<file path="src/rtl/bitpack_gamma1_pkg.sv">
// Shared dilithium parameters for the gamma1 bit packer: vector/poly sizes, field widths, FSM states.
package bitpack_gamma1_pkg;

    localparam int unsigned L              = 7;
    localparam int unsigned N              = 256;
    localparam int unsigned GAMMA1         = 19;
    localparam int unsigned COEFF_WIDTH    = GAMMA1 + 1;
    localparam int unsigned DATA_OUT_BITS  = 64;
    localparam int unsigned WORDS_PER_POLY = N * COEFF_WIDTH / DATA_OUT_BITS;
    localparam int unsigned COEFF_IN_W     = 24;
    localparam int unsigned BUF_W          = 128;

    localparam logic [1:0] ST_IDLE  = 2'd0;
    localparam logic [1:0] ST_RUN   = 2'd1;
    localparam logic [1:0] ST_DRAIN = 2'd2;
    localparam logic [1:0] ST_DONE  = 2'd3;

endpackage

</file>
<file path="src/rtl/bit_accumulator.sv">
// LSB-first bit buffer: appends IN_W-bit fields at the fill point and pops OUT_W-bit words from the bottom.
module bit_accumulator #(
    parameter int unsigned IN_W   = 20,
    parameter int unsigned OUT_W  = 64,
    parameter int unsigned BUF_W  = 128,
    parameter int unsigned FILL_W = $clog2(BUF_W + 1)
) (
    input  logic              clk,
    input  logic              rst,
    input  logic              clr,
    input  logic              push,
    input  logic [IN_W-1:0]   push_data,
    input  logic              pop,
    output logic [OUT_W-1:0]  data,
    output logic              valid,
    output logic [FILL_W-1:0] fill,
    output logic              valid_nxt_c
);

    logic [BUF_W-1:0]  buf_q, buf_d, shifted_c;
    logic [FILL_W-1:0] fill_q, fill_d, fill_pop_c;
    logic              valid_q;

    // Pop happens before append so a same-cycle push lands at the post-pop fill point.
    always_comb begin
        shifted_c  = buf_q;
        fill_pop_c = fill_q;
        if (pop) begin
            shifted_c  = buf_q >> OUT_W;
            fill_pop_c = fill_q - FILL_W'(OUT_W);
        end
        buf_d  = shifted_c;
        fill_d = fill_pop_c;
        if (push) begin
            buf_d  = shifted_c | (BUF_W'(push_data) << fill_pop_c);
            fill_d = fill_pop_c + FILL_W'(IN_W);
        end
        if (clr) begin
            buf_d  = '0;
            fill_d = '0;
        end
        valid_nxt_c = (fill_d >= FILL_W'(OUT_W));
    end

    always_ff @(posedge clk) begin
        if (!rst) begin
            buf_q   <= '0;
            fill_q  <= '0;
            valid_q <= 1'b0;
        end else begin
            buf_q   <= buf_d;
            fill_q  <= fill_d;
            valid_q <= valid_nxt_c;
        end
    end

    assign data  = buf_q[OUT_W-1:0];
    assign valid = valid_q;
    assign fill  = fill_q;

endmodule

</file>
<file path="src/rtl/bitpack_gamma1.sv">
// Streams a vector of signed coefficients from RAM, maps each to 2^GAMMA1 - c and packs the fields into 64-bit words.
// Optional build macro BITPACK_RANGE_CHECK_EN adds a sticky out-of-range flag on err.
module bitpack_gamma1
    import bitpack_gamma1_pkg::*;
#(
    parameter int unsigned L             = bitpack_gamma1_pkg::L,
    parameter int unsigned N             = bitpack_gamma1_pkg::N,
    parameter int unsigned GAMMA1        = bitpack_gamma1_pkg::GAMMA1,
    parameter int unsigned COEFF_WIDTH   = GAMMA1 + 1,
    parameter int unsigned DATA_OUT_BITS = bitpack_gamma1_pkg::DATA_OUT_BITS,
    parameter int unsigned ADDR_WIDTH    = $clog2(L * N)
) (
    input  logic                     clk,
    input  logic                     rst,
    input  logic                     start,
    output logic                     done,
    output logic                     busy,
    output logic [ADDR_WIDTH-1:0]    addr_vector_y,
    input  logic [COEFF_IN_W-1:0]    dout_vector_y,
    output logic [DATA_OUT_BITS-1:0] out_data,
    output logic                     out_valid,
    input  logic                     out_ready,
    output logic                     out_poly_last,
    output logic                     err
);

    localparam int unsigned NUM_COEFFS  = L * N;
    localparam int unsigned TOTAL_WORDS = NUM_COEFFS * COEFF_WIDTH / DATA_OUT_BITS;
    localparam int unsigned POLY_WORDS  = N * COEFF_WIDTH / DATA_OUT_BITS;
    localparam int unsigned RD_W        = $clog2(NUM_COEFFS + 1);
    localparam int unsigned WORD_W      = $clog2(TOTAL_WORDS + 1);
    localparam int unsigned PW          = $clog2(POLY_WORDS + 1);
    localparam int unsigned FILL_W      = $clog2(BUF_W + 1);
    localparam int unsigned CMT_W       = FILL_W + 1;

    logic [1:0]             state_q, state_d;
    logic [RD_W-1:0]        rd_cnt_q, rd_cnt_d, rd_base_c;
    logic [ADDR_WIDTH-1:0]  addr_q, addr_d;
    logic                   iss_q, dat_q, issue_c, clr_c;
    logic [WORD_W-1:0]      word_cnt_q, word_cnt_d;
    logic [PW-1:0]          poly_cnt_q, poly_cnt_d;
    logic                   busy_q, busy_d, done_q, done_d, poly_last_q, poly_last_d;
    logic                   start_ok_c, accept_c;
    logic [CMT_W-1:0]       committed_c;
    logic [COEFF_WIDTH-1:0] t_c;

    logic                     acc_valid, acc_valid_nxt_c;
    logic [DATA_OUT_BITS-1:0] acc_data;
    logic [FILL_W-1:0]        acc_fill;

    assign start_ok_c = start && (state_q == ST_IDLE);
    assign accept_c   = acc_valid && out_ready;
    assign t_c        = COEFF_WIDTH'(COEFF_IN_W'(1 << GAMMA1) - dout_vector_y);

    // Bits already buffered plus those still in the two-stage read pipeline, net of this cycle's pop.
    assign committed_c = CMT_W'(acc_fill)
                       + (iss_q ? CMT_W'(COEFF_WIDTH) : CMT_W'(0))
                       + (dat_q ? CMT_W'(COEFF_WIDTH) : CMT_W'(0))
                       - (accept_c ? CMT_W'(DATA_OUT_BITS) : CMT_W'(0));

    bit_accumulator #(
        .IN_W   (COEFF_WIDTH),
        .OUT_W  (DATA_OUT_BITS),
        .BUF_W  (BUF_W),
        .FILL_W (FILL_W)
    ) u_acc (
        .clk         (clk),
        .rst         (rst),
        .clr         (clr_c),
        .push        (dat_q),
        .push_data   (t_c),
        .pop         (accept_c),
        .data        (acc_data),
        .valid       (acc_valid),
        .fill        (acc_fill),
        .valid_nxt_c (acc_valid_nxt_c)
    );

    always_comb begin
        state_d    = state_q;
        rd_cnt_d   = rd_cnt_q;
        rd_base_c  = rd_cnt_q;
        addr_d     = addr_q;
        issue_c    = 1'b0;
        clr_c      = 1'b0;
        word_cnt_d = word_cnt_q;
        poly_cnt_d = poly_cnt_q;

        if (accept_c) begin
            word_cnt_d = word_cnt_q + WORD_W'(1);
            poly_cnt_d = (poly_cnt_q == PW'(POLY_WORDS - 1)) ? PW'(0) : poly_cnt_q + PW'(1);
        end

        case (state_q)
            ST_IDLE: begin
                // First read goes out on the start edge to shorten time-to-first-word.
                if (start) begin
                    state_d    = ST_RUN;
                    clr_c      = 1'b1;
                    issue_c    = 1'b1;
                    rd_base_c  = '0;
                    word_cnt_d = '0;
                    poly_cnt_d = '0;
                end
            end
            ST_RUN:   issue_c = (committed_c <= CMT_W'(BUF_W - COEFF_WIDTH));
            ST_DRAIN: begin
                if (accept_c && (word_cnt_q == WORD_W'(TOTAL_WORDS - 1))) begin
                    state_d = ST_DONE;
                end
            end
            ST_DONE:  state_d = ST_IDLE;
            default:  state_d = ST_IDLE;
        endcase

        if (issue_c) begin
            addr_d   = ADDR_WIDTH'(rd_base_c);
            rd_cnt_d = rd_base_c + RD_W'(1);
            if (rd_base_c == RD_W'(NUM_COEFFS - 1)) begin
                state_d = ST_DRAIN;
            end
        end

        busy_d      = (state_d != ST_IDLE);
        done_d      = (state_d == ST_DONE);
        poly_last_d = acc_valid_nxt_c && (poly_cnt_d == PW'(POLY_WORDS - 1));
    end

    always_ff @(posedge clk) begin
        if (!rst) begin
            state_q     <= ST_IDLE;
            rd_cnt_q    <= '0;
            addr_q      <= '0;
            iss_q       <= 1'b0;
            dat_q       <= 1'b0;
            word_cnt_q  <= '0;
            poly_cnt_q  <= '0;
            busy_q      <= 1'b0;
            done_q      <= 1'b0;
            poly_last_q <= 1'b0;
        end else begin
            state_q     <= state_d;
            rd_cnt_q    <= rd_cnt_d;
            addr_q      <= addr_d;
            iss_q       <= issue_c;
            dat_q       <= iss_q;
            word_cnt_q  <= word_cnt_d;
            poly_cnt_q  <= poly_cnt_d;
            busy_q      <= busy_d;
            done_q      <= done_d;
            poly_last_q <= poly_last_d;
        end
    end

`ifdef BITPACK_RANGE_CHECK_EN
    localparam logic signed [COEFF_IN_W-1:0] G_POS = $signed(COEFF_IN_W'(1 << GAMMA1));
    localparam logic signed [COEFF_IN_W-1:0] G_NEG = -G_POS;

    logic err_q, err_d, range_bad_c;

    // Valid coefficients lie in (-2^GAMMA1, 2^GAMMA1]; the flag sticks until the next accepted start.
    always_comb begin
        range_bad_c = ($signed(dout_vector_y) <= G_NEG) || ($signed(dout_vector_y) > G_POS);
        err_d       = err_q;
        if (start_ok_c) begin
            err_d = 1'b0;
        end else if (dat_q && range_bad_c) begin
            err_d = 1'b1;
        end
    end

    always_ff @(posedge clk) begin
        if (!rst) begin
            err_q <= 1'b0;
        end else begin
            err_q <= err_d;
        end
    end

    assign err = err_q;
`else
    assign err = 1'b0;
`endif

    assign done          = done_q;
    assign busy          = busy_q;
    assign addr_vector_y = addr_q;
    assign out_data      = acc_data;
    assign out_valid     = acc_valid;
    assign out_poly_last = poly_last_q;

endmodule

</file>
<file path="config.mk">
export PLATFORM = ihp-sg13g2
export DESIGN_NAME = bitpack_gamma1
export DESIGN_NICKNAME = d
export VERILOG_FILES = /design/src/rtl/bitpack_gamma1_pkg.sv /design/src/rtl/bit_accumulator.sv /design/src/rtl/bitpack_gamma1.sv
export SDC_FILE = /design/constraint.sdc
export NUM_CORES = 1
export LEC_CHECK = 0
export BUFFER_PORTS_ARGS = -buffer_cell sg13g2_buf_1
export CAP_MARGIN = 20
export CORE_UTILIZATION = 55
export DETAILED_ROUTE_END_ITERATION = 7
export GPL_TIMING_DRIVEN = 0
export PLACE_DENSITY = 0.76
export SLEW_MARGIN = 40
export SYNTH_ARGS = -nofsm -noshare
export SYNTH_HDL_FRONTEND = slang
export SYNTH_SLANG_ARGS = --single-unit
</file>
<file path="constraint.sdc">
create_clock -name clk -period 5.2 [get_ports clk]
set_clock_uncertainty 0.2 [all_clocks]
set_input_delay 1.04 -clock clk [delete_from_list [all_inputs] [get_ports clk]]
set_output_delay 1.04 -clock clk [all_outputs]
set_load 0.01 [all_outputs]
</file>
==> run summary, run 1 <==
outcome = finished with violations
violations in the final reports = fanout limit
number of standard cells in the final layout excluding fillers = 1924
worst max-slew margin expressed relative to the limit = 71.0%
drt drc = 0
number of clock sinks = 183
sequential cell area = 0.00896 sq mm
Antenna Nets Post-Route = 0
wire length on Metal2 = 26700 um
total via count after detailed routing = 12700
Critical Path AT = 3660 ps
global-route wire length before repair = 89400 um
summed instance area of the synthesized netlist = 0.0218 sq mm
CP cell instances = buf_4 -> buf_1 -> nor4_2 -> and3_1 -> buf_2 -> buf_2 -> buf_1 -> mux2_1 -> a21o_1 -> nand4_1 -> buf_2 -> buf_1 -> and3_1 -> a221oi_1 -> o21ai_1
clock tree from TritonCTS = done
type of element capturing the critical path = flip-flop
instance count of the mapped netlist = 1502
cell-internal power = 2.90 mW
library cell used as clock root buffer = sg13g2_buf_8
Final HPWL DP = 47700 um
share of final-layout standard cells stronger than drive strength 1 = 3.43%
detail-routed via count per cell = 6.58
initial core utilization = 55.8%
share of total power consumed by net switching = 18.0%
pre-CTS setup slack = 1260 ps
per-cell routed wire length = 31.0 um
kind of critical path = in2reg
Reg power frac = 54.3%
number of design-rule violations left by the first detailed-router iteration = 1270
TNS Setup = 0 ps
most frequently used flop master after synthesis = sg13g2_dfrbpq_1
transition time at the pin with the least slew margin = 727 ps
Static Leak = 936 nW
detailed-route wire length = 59600 um
multi-input combinational cell area = 0.0111 sq mm
required time of the critical path = 5240 ps
fraction of power consumed by combinational cells = 6.5%
worst IR drop on VDD = 4.37 mV
clock slew at reported path FFs = 30 ps
standard cell area after detailed placement = 0.0244 sq mm
count of hold buffers inserted by post-cts repair = 0
final number of setup-violating endpoints = 0
Clk pwr share = 39.2%
antenna violations before repair = 0
maximum net fanout on the critical path = 8
FF+latch count, synth = 183
number of optimization iterations in the first detailed-route pass = 5
final slew viol count = 0
per-instance average area after synthesis = 14.5 sq um
critical register-to-register path startpoint = u_acc.fill[0]
via count of the first global-routing pass = 12200
final core utilization = 66.6%
net switching power = 0.636 mW
total of cells resized after clock tree synthesis = 0
worst-path cell with the longest stage delay = sg13g2_nor4_2
share of the clock period used by the worst path after layout = 69.5%
Final Hold Slack = 80.5 ps
hold_sp = u_acc.buf_q[108]
RSZ-0062 raised after global routing = no
post-layout min period = 3620 ps
Top-Level Pins = 108
commonest cells after routing, fill and taps aside = sg13g2_buf_1 (375), sg13g2_dfrbpq_1 (183), sg13g2_tiehi (183)
die extent in x = 234 um
overall fraction of global-route tracks in use = 14.2%
number of unique standard cell types used by synthesis = 34
depth of the worst register-to-register path = 14
startpoint type of the worst setup path = input pin
number of port buffers = 88
post-CTS setup buffer count = 0
maximum clock rate = 277 MHz
min-delay worst type = reg2reg
Antenna diodes = 0
max-cap check violation count = 0
Total Die Area = 0.0547 sq mm
Hold Path Depth = 2
hold-critical path endpoint = u_acc.buf_q[108]
gp weighted congestion = 0.599
area of all placed cells without fillers = 0.0260 sq mm
Max H-tree Level = 5
synth-to-layout area growth = 19.3%
largest net degree at the start of global routing = 17
Chip Height = 234 um
endpoint of the worst register-to-register path = u_acc.buf_q[55]
CTS max path bufs = 3
total number of nets in the final design = 1945
Worst-Skew Late Latency = 380 ps
most common cell after layout, fill and taps aside = sg13g2_buf_1
max-fanout violation count = 1
uppermost layer routed = Metal5
wire length on Metal4 = 6150 um
placed instance count = 1866
number of buffers created by CTS = 49
# fillers = 2023
post-route setup slack = 1580 ps
Metal3 routed wirelength = 26000 um
Hold Vio Cnt, Final = 0
Critical Path Max Stage Delay = 380 ps
site row count = 52
tap cell instance count = 0
count of yosys warnings during synthesis = 1
Core Area = 0.0390 sq mm
setup slack of the most critical reg-to-reg path = 2300 ps
Power, Total = 3.54 mW
grt ovf = 0
sequential-to-total area share from yosys stat = 41.2%
P per Cell Area = 136 mW/mm^2
-- final cells by class --
cell class,count,share of cell area [%]
Clock buffer,49,5.80
Buffer,206,5.93
Sequential cell,183,34.5
Multi-Input combinational cell,1079,42.6
Timing Repair Buffer,182,5.09
Clock inverter,9,0.189
Tie cell,184,5.15
Inverter,32,0.671
-- worst max-delay path, delay by kind of cell --
family | cells | cell delay (ps)
compound gates | 3 | 580
buf+inv | 7 | 940
mux | 1 | 180
simple gates | 4 | 890
-- power by group through the flow --
stage	registers [mW]	logic (mW)	clock network, mW
global placement	1.94	0.203	0
finish	1.92	0.231	1.39
CTS	1.92	0.221	1.39
floorplan	1.94	0.140	0
global route	1.92	0.248	1.45
detailed placement	1.94	0.220	0
-- logic make-up after synthesis --
kind of cell / Yosys count / share of synthesized area (%)
flops: 183 / 41.2
mux: 74 / 6.72
simple gates: 612 / 24.3
buf+inv: 238 / 7.87
other cells: 2 / 0.0667
compound gates: 364 / 17.9
xor+xnor: 29 / 1.93
-- Yosys cell counts, drive strengths merged (44+ instances only) --
| cell type | number | area [sq um] |
|---|---|---|
| a21oi | 62 | 562 |
| a221oi | 71 | 1030 |
| a22oi | 57 | 618 |
| and2 | 73 | 662 |
| buf | 206 | 1540 |
| dfrbpq | 183 | 8960 |
| mux2 | 68 | 1230 |
| nand2 | 159 | 1150 |
| nand3 | 53 | 481 |
| nor2 | 142 | 1030 |
| nor3 | 44 | 414 |
| o21ai | 147 | 1330 |
-- metal layers --
metal / vias to the layer above / global-route usage, %
Metal3: 787 / 22.4
Metal5: - / 0.318
Metal4: 78 / 2.01
Metal2: 5756 / 33.4
Metal1: 6042 / -
-- how the worst max path moves through the flow --
stage	slack [ps]	start	to	cells after the start
after floorplan	2240	dout_vector_y[0]	u_acc.buf_q[31]	12
after global placement	1660	dout_vector_y[0]	u_acc.buf_q[93]	10
after detailed placement	1260	dout_vector_y[0]	u_acc.buf_q[55]	15
after CTS	1670	dout_vector_y[0]	u_acc.buf_q[55]	15
after global routing	1440	dout_vector_y[0]	u_acc.buf_q[55]	15
final	1580	dout_vector_y[0]	u_acc.buf_q[55]	15
-- registers in the layout, summed over array words and instances, names as in the netlist --
name           count
iss_q              1
addr_vector_y     11
state_q            2
rd_cnt_q          11
poly_cnt_q         7
u_acc.buf_q      128
dat_q              1
u_acc.valid        1
busy               1
u_acc.fill         8
out_poly_last      1
word_cnt_q        10
done               1
Power figures use the tool's default switching activity.
==> run 2, diff against run 1 <==
--- a/config.mk
+++ b/config.mk
@@ -10,7 +10,7 @@
 export CORE_UTILIZATION = 55
 export DETAILED_ROUTE_END_ITERATION = 7
 export GPL_TIMING_DRIVEN = 0
-export PLACE_DENSITY = 0.76
+export PLACE_DENSITY = 0.79
 export SLEW_MARGIN = 40
 export SYNTH_ARGS = -nofsm -noshare
 export SYNTH_HDL_FRONTEND = slang
==> constraint.sdc (replaced) <==
create_clock -name clk -period 2.9 [get_ports clk]
set_clock_uncertainty 0.2 [all_clocks]
set_input_delay 0.58 -clock clk [delete_from_list [all_inputs] [get_ports clk]]
set_output_delay 0.58 -clock clk [all_outputs]
set_load 0.01 [all_outputs]
==> run summary, run 2 (same netlist as run 1, synthesis figures left out) <==
outcome = finished with violations
violations in the final reports = fanout limit
count of hold buffers inserted by post-cts repair = 0
Metal4 Usage GRT = 1.70%
share of final-layout standard cells stronger than drive strength 1 = 4.44%
max-cap check violation count = 0
final slew viol count = 0
required time of the critical path = 2940 ps
total number of nets in the final design = 1958
Antenna Nets Post-Route = 0
antenna violations before repair = 0
type of element capturing the critical path = flip-flop
CTS max path bufs = 3
final core utilization = 67.0%
detailed-route wire length = 59700 um
library cell used as clock root buffer = sg13g2_buf_8
Max H-tree Level = 5
site row count = 52
standard cell area after detailed placement = 0.0244 sq mm
drt drc = 0
global-route wire length before repair = 89200 um
clock tree from TritonCTS = done
P per Cell Area = 242 mW/mm^2
Metal2 routing resource usage after global routing = 33.8%
number of buffers created by CTS = 49
number of port buffers = 88
TNS Setup = 0 ps
Total Die Area = 0.0547 sq mm
Chip Height = 234 um
max-fanout violation count = 1
clock slew at reported path FFs = 30 ps
number of design-rule violations left by the first detailed-router iteration = 1397
Static Leak = 935 nW
RSZ-0062 raised after global routing = no
Worst-Skew Late Latency = 370 ps
commonest cells after routing, fill and taps aside = sg13g2_buf_1 (376), sg13g2_dfrbpq_1 (183), sg13g2_tiehi (183)
share of the clock period used by the worst path after layout = 97.7%
Antenna diodes = 0
grt ovf = 0
final number of setup-violating endpoints = 0
worst IR drop on VDD = 5.10 mV
detail-routed via count per cell = 6.57
synth-to-layout area growth = 20.1%
number of optimization iterations in the first detailed-route pass = 5
initial core utilization = 55.8%
Final HPWL DP = 47700 um
maximum clock rate = 353 MHz
startpoint type of the worst setup path = input pin
tap cell instance count = 0
min-delay worst type = reg2reg
overall fraction of global-route tracks in use = 14.2%
number of clock sinks = 183
Core Area = 0.0390 sq mm
Largest register FFs = 128
most common cell after layout, fill and taps aside = sg13g2_buf_1
maximum net fanout on the critical path = 8
Final Hold Slack = 78.0 ps
largest register by flop count = u_acc.buf_q
total via count after detailed routing = 12700
kind of critical path = in2reg
largest net degree at the start of global routing = 17
die extent in x = 234 um
transition time at the pin with the least slew margin = 676 ps
Critical Path AT = 2870 ps
Top-Level Pins = 108
area of all placed cells without fillers = 0.0261 sq mm
via count of the first global-routing pass = 12200
per-cell routed wire length = 30.8 um
gp weighted congestion = 0.587
setup slack of the most critical reg-to-reg path = 160 ps
worst max-slew margin expressed relative to the limit = 73.1%
fraction of Metal3 tracks used by global routing = 22.5%
highest-utilization routing layer at the global route stage = Metal2
post-layout min period = 2830 ps
Hold Vio Cnt, Final = 0
-- run 2: what timing repair did --
item | in CTS | in global routing
endpoints found under the setup margin | 11 | 78
gates resized for setup | 1 | 12
setup buffers | 1 | 13
pin swaps | 1 | 4
endpoints found under the hold margin | 0 | 0
-- run 2: final cells by class --
class,instances,area (sq um)
flip-flops and latches,183,8960
clock inverters,9,49.0
plain buffers,205,1530
clock buffers,49,1500
multi-input cells,1079,11100
tie cells,184,1340
inverters,32,174
repair buffers,196,1460
fillers,1970,12800
-- run 2: critical path, stage by stage --
cell             delay, ps
sg13g2_buf_1            70
sg13g2_buf_2            90
sg13g2_buf_1           140
sg13g2_or4_1           200
sg13g2_buf_1            80
sg13g2_buf_1           150
sg13g2_buf_1           120
sg13g2_buf_1           160
sg13g2_nor2_1           90
sg13g2_o21ai_1          80
sg13g2_o21ai_1         370
sg13g2_a22oi_1         210
sg13g2_nand3_1         180
sg13g2_nand3b_1        200
sg13g2_a21oi_1         120
-- run 2: per-layer routing --
metal	routed length (um)	share of wire [%]	vias up
Metal5	601	1.0	-
Metal2	26300	44	5748
Metal1	-	-	6066
Metal4	6490	11	69
Metal3	26300	44	838
-- run 2: worst paths after layout --
path	startpoint	end	depth (start not counted)
min reg2reg	u_acc.buf_q[90]	u_acc.buf_q[90]	2
max reg2reg	u_acc.fill[0]	u_acc.buf_q[23]	16
max	dout_vector_y[2]	u_acc.buf_q[58]	15
min	u_acc.buf_q[90]	u_acc.buf_q[90]	2
-- run 2: where the power goes --
part / switching, mW / internal [mW] / total (mW)
sequential: 0.00577 / 3.44 / 3.44
clock: 0.809 / 1.65 / 2.46
combinational: 0.299 / 0.124 / 0.423
total: 1.11 / 5.21 / 6.32
-- run 2: metrics by stage --
stage	power, mW	cells	worst slack, ps
after detailed placement	3.87	1866	-537
after global routing	6.46	1937	3.46
after global placement	3.84	1772	-161
final	6.32	1937	67.1
after CTS	6.30	1925	9.31
after floorplan	3.72	1684	403
==> run 3, diff against run 2 <==
--- a/config.mk
+++ b/config.mk
@@ -7,6 +7,7 @@
 export LEC_CHECK = 0
 export BUFFER_PORTS_ARGS = -buffer_cell sg13g2_buf_1
 export CAP_MARGIN = 20
+export CORE_ASPECT_RATIO = 0.5
 export CORE_UTILIZATION = 55
 export DETAILED_ROUTE_END_ITERATION = 7
 export GPL_TIMING_DRIVEN = 0
==> run summary, run 3 (same netlist as run 1, synthesis figures left out) <==
largest net degree at the start of global routing = 17
Largest register FFs = 128
violations in the final reports = fanout limit
outcome = finished with violations
CTS max path bufs = 3
critical register-to-register path startpoint = u_acc.fill[1]
share of final-layout standard cells stronger than drive strength 1 = 5.17%
type of element capturing the critical path = flip-flop
count of hold buffers inserted by post-cts repair = 0
clock slew at reported path FFs = 20 ps
Antenna diodes = 0
site row count = 36
Final HPWL DP = 49500 um
Hold Vio Cnt, Final = 0
Chip Height = 176 um
clock tree from TritonCTS = done
Critical Path AT = 2820 ps
number of standard cells in the final layout excluding fillers = 1953
number of port buffers = 88
initial core utilization = 56.9%
Worst-Skew Late Latency = 290 ps
Total Die Area = 0.0555 sq mm
library cell used as clock root buffer = sg13g2_buf_16
critical path's top delay family = buffers and inverters
post-layout min period = 2860 ps
placed instance count = 1866
antenna violations before repair = 0
pre-CTS setup slack = -598 ps
startpoint type of the worst setup path = input pin
required time of the critical path = 2860 ps
maximum net fanout on the critical path = 8
Max H-tree Level = 5
overall fraction of global-route tracks in use = 14.6%
detail-routed via count per cell = 6.75
number of design-rule violations left by the first detailed-router iteration = 1249
critical path launch point = dout_vector_y[2]
number of clock sinks = 183
grt ovf = 0
post-route setup slack = 40.2 ps
Power, Total = 7.33 mW
Static Leak = 857 nW
Top-Level Pins = 108
global-route wire length before repair = 92900 um
via count of the first global-routing pass = 12600
final slew viol count = 0
drt drc = 0
Antenna Nets Post-Route = 0
transition time at the pin with the least slew margin = 703 ps
Critical Path Max Stage Delay = 260 ps
worst-path cell with the longest stage delay = sg13g2_nand2b_1
number of optimization iterations in the first detailed-route pass = 5
worst path buffer plus inverter count = 9
worst max-slew margin expressed relative to the limit = 72.0%
P per Cell Area = 271 mW/mm^2
most common cell after layout, fill and taps aside = sg13g2_buf_1
worst IR drop on VDD = 15.7 mV
gp weighted congestion = 0.612
final core utilization = 70.8%
share of the clock period used by the worst path after layout = 98.6%
number of buffers created by CTS = 49
hold_sp = u_acc.buf_q[93]
per-cell routed wire length = 32.1 um
final number of setup-violating endpoints = 0
largest register by flop count = u_acc.buf_q
commonest cells after routing, fill and taps aside = sg13g2_buf_1 (382), sg13g2_dfrbpq_1 (183), sg13g2_tiehi (183)
max-fanout violation count = 1
total via count after detailed routing = 13200
min-delay worst type = reg2reg
cell repeated most along the worst path = sg13g2_buf_1
die extent in x = 316 um
Core Area = 0.0382 sq mm
tap cell instance count = 0
CP cell instances = buf_1 -> buf_2 -> buf_1 -> or4_1 -> buf_1 -> buf_2 -> buf_1 -> buf_2 -> o21ai_1 -> nand4_1 -> buf_2 -> buf_1 -> a221oi_1 -> nand2b_1 -> a21oi_1 -> o21ai_1 -> a21oi_1
total number of nets in the final design = 1974
synth-to-layout area growth = 24.4%
detailed-route wire length = 62700 um
maximum clock rate = 350 MHz
kind of critical path = in2reg
max-cap check violation count = 0
[run 3: path summary, 6_finish.rpt]
kind	slack (ps)	end	cells past startpoint
worst min register to register	80	u_acc.buf_q[93]	2
worst max-delay path	40	u_acc.buf_q[52]	17
worst min-delay path	80	u_acc.buf_q[93]	2
worst max register to register	80	u_acc.buf_q[34]	13
[run 3: per-layer routing]
| metal | track usage (%) | wire length, um |
|---|---|---|
| Metal3 | 24.2 | 28500 |
| Metal4 | 1.61 | 6610 |
| Metal2 | 32.1 | 26100 |
| Metal5 | 1.11 | 1450 |
[run 3: layout make-up]
class / instances / area [sq um]
tie cells: 184 / 1340
flip-flops and latches: 183 / 8960
inverters: 32 / 174
clock inverters: 9 / 49.0
clock buffers: 49 / 2220
repair buffers: 214 / 1660
fillers: 1828 / 11100
plain buffers: 203 / 1520
multi-input cells: 1079 / 11100
[run 3: timing repair]
action                     in CTS  in global routing
setup endpoints to repair      42                100
pin swaps                       4                 10
gates resized for setup         7                 15
setup buffers                   6                 26
[run 3: where the power goes]
| group | total (mW) | internal, mW | switching, mW |
|---|---|---|---|
| Sequential | 3.45 | 3.44 | 0.00517 |
| Clock | 3.43 | 2.46 | 0.976 |
| Combinational | 0.447 | 0.133 | 0.314 |
| Total | 7.33 | 6.03 | 1.30 |
[run 3: worst reg2reg max path: cells and delay by family (launching register included)]
family                 cells  stage delay (ps)
AOI/OAI and AO/OA          3              700
buffers and inverters      8             1160
DFF                        1              160
muxes                      1              340
and+or+nand+nor            1              110
[run 3: per-stage QoR]
step	setup TNS, ps	instance area (sq um)	hold WS (ps)
2_1_floorplan	0	23100	59.6
3_3_place_gp	-3310	23700	69.2
3_5_place_dp	-33150	24400	74.9
4_1_cts	0	26800	81.3
5_1_grt	-245	27100	91.3
6_report	0	27100	82.5
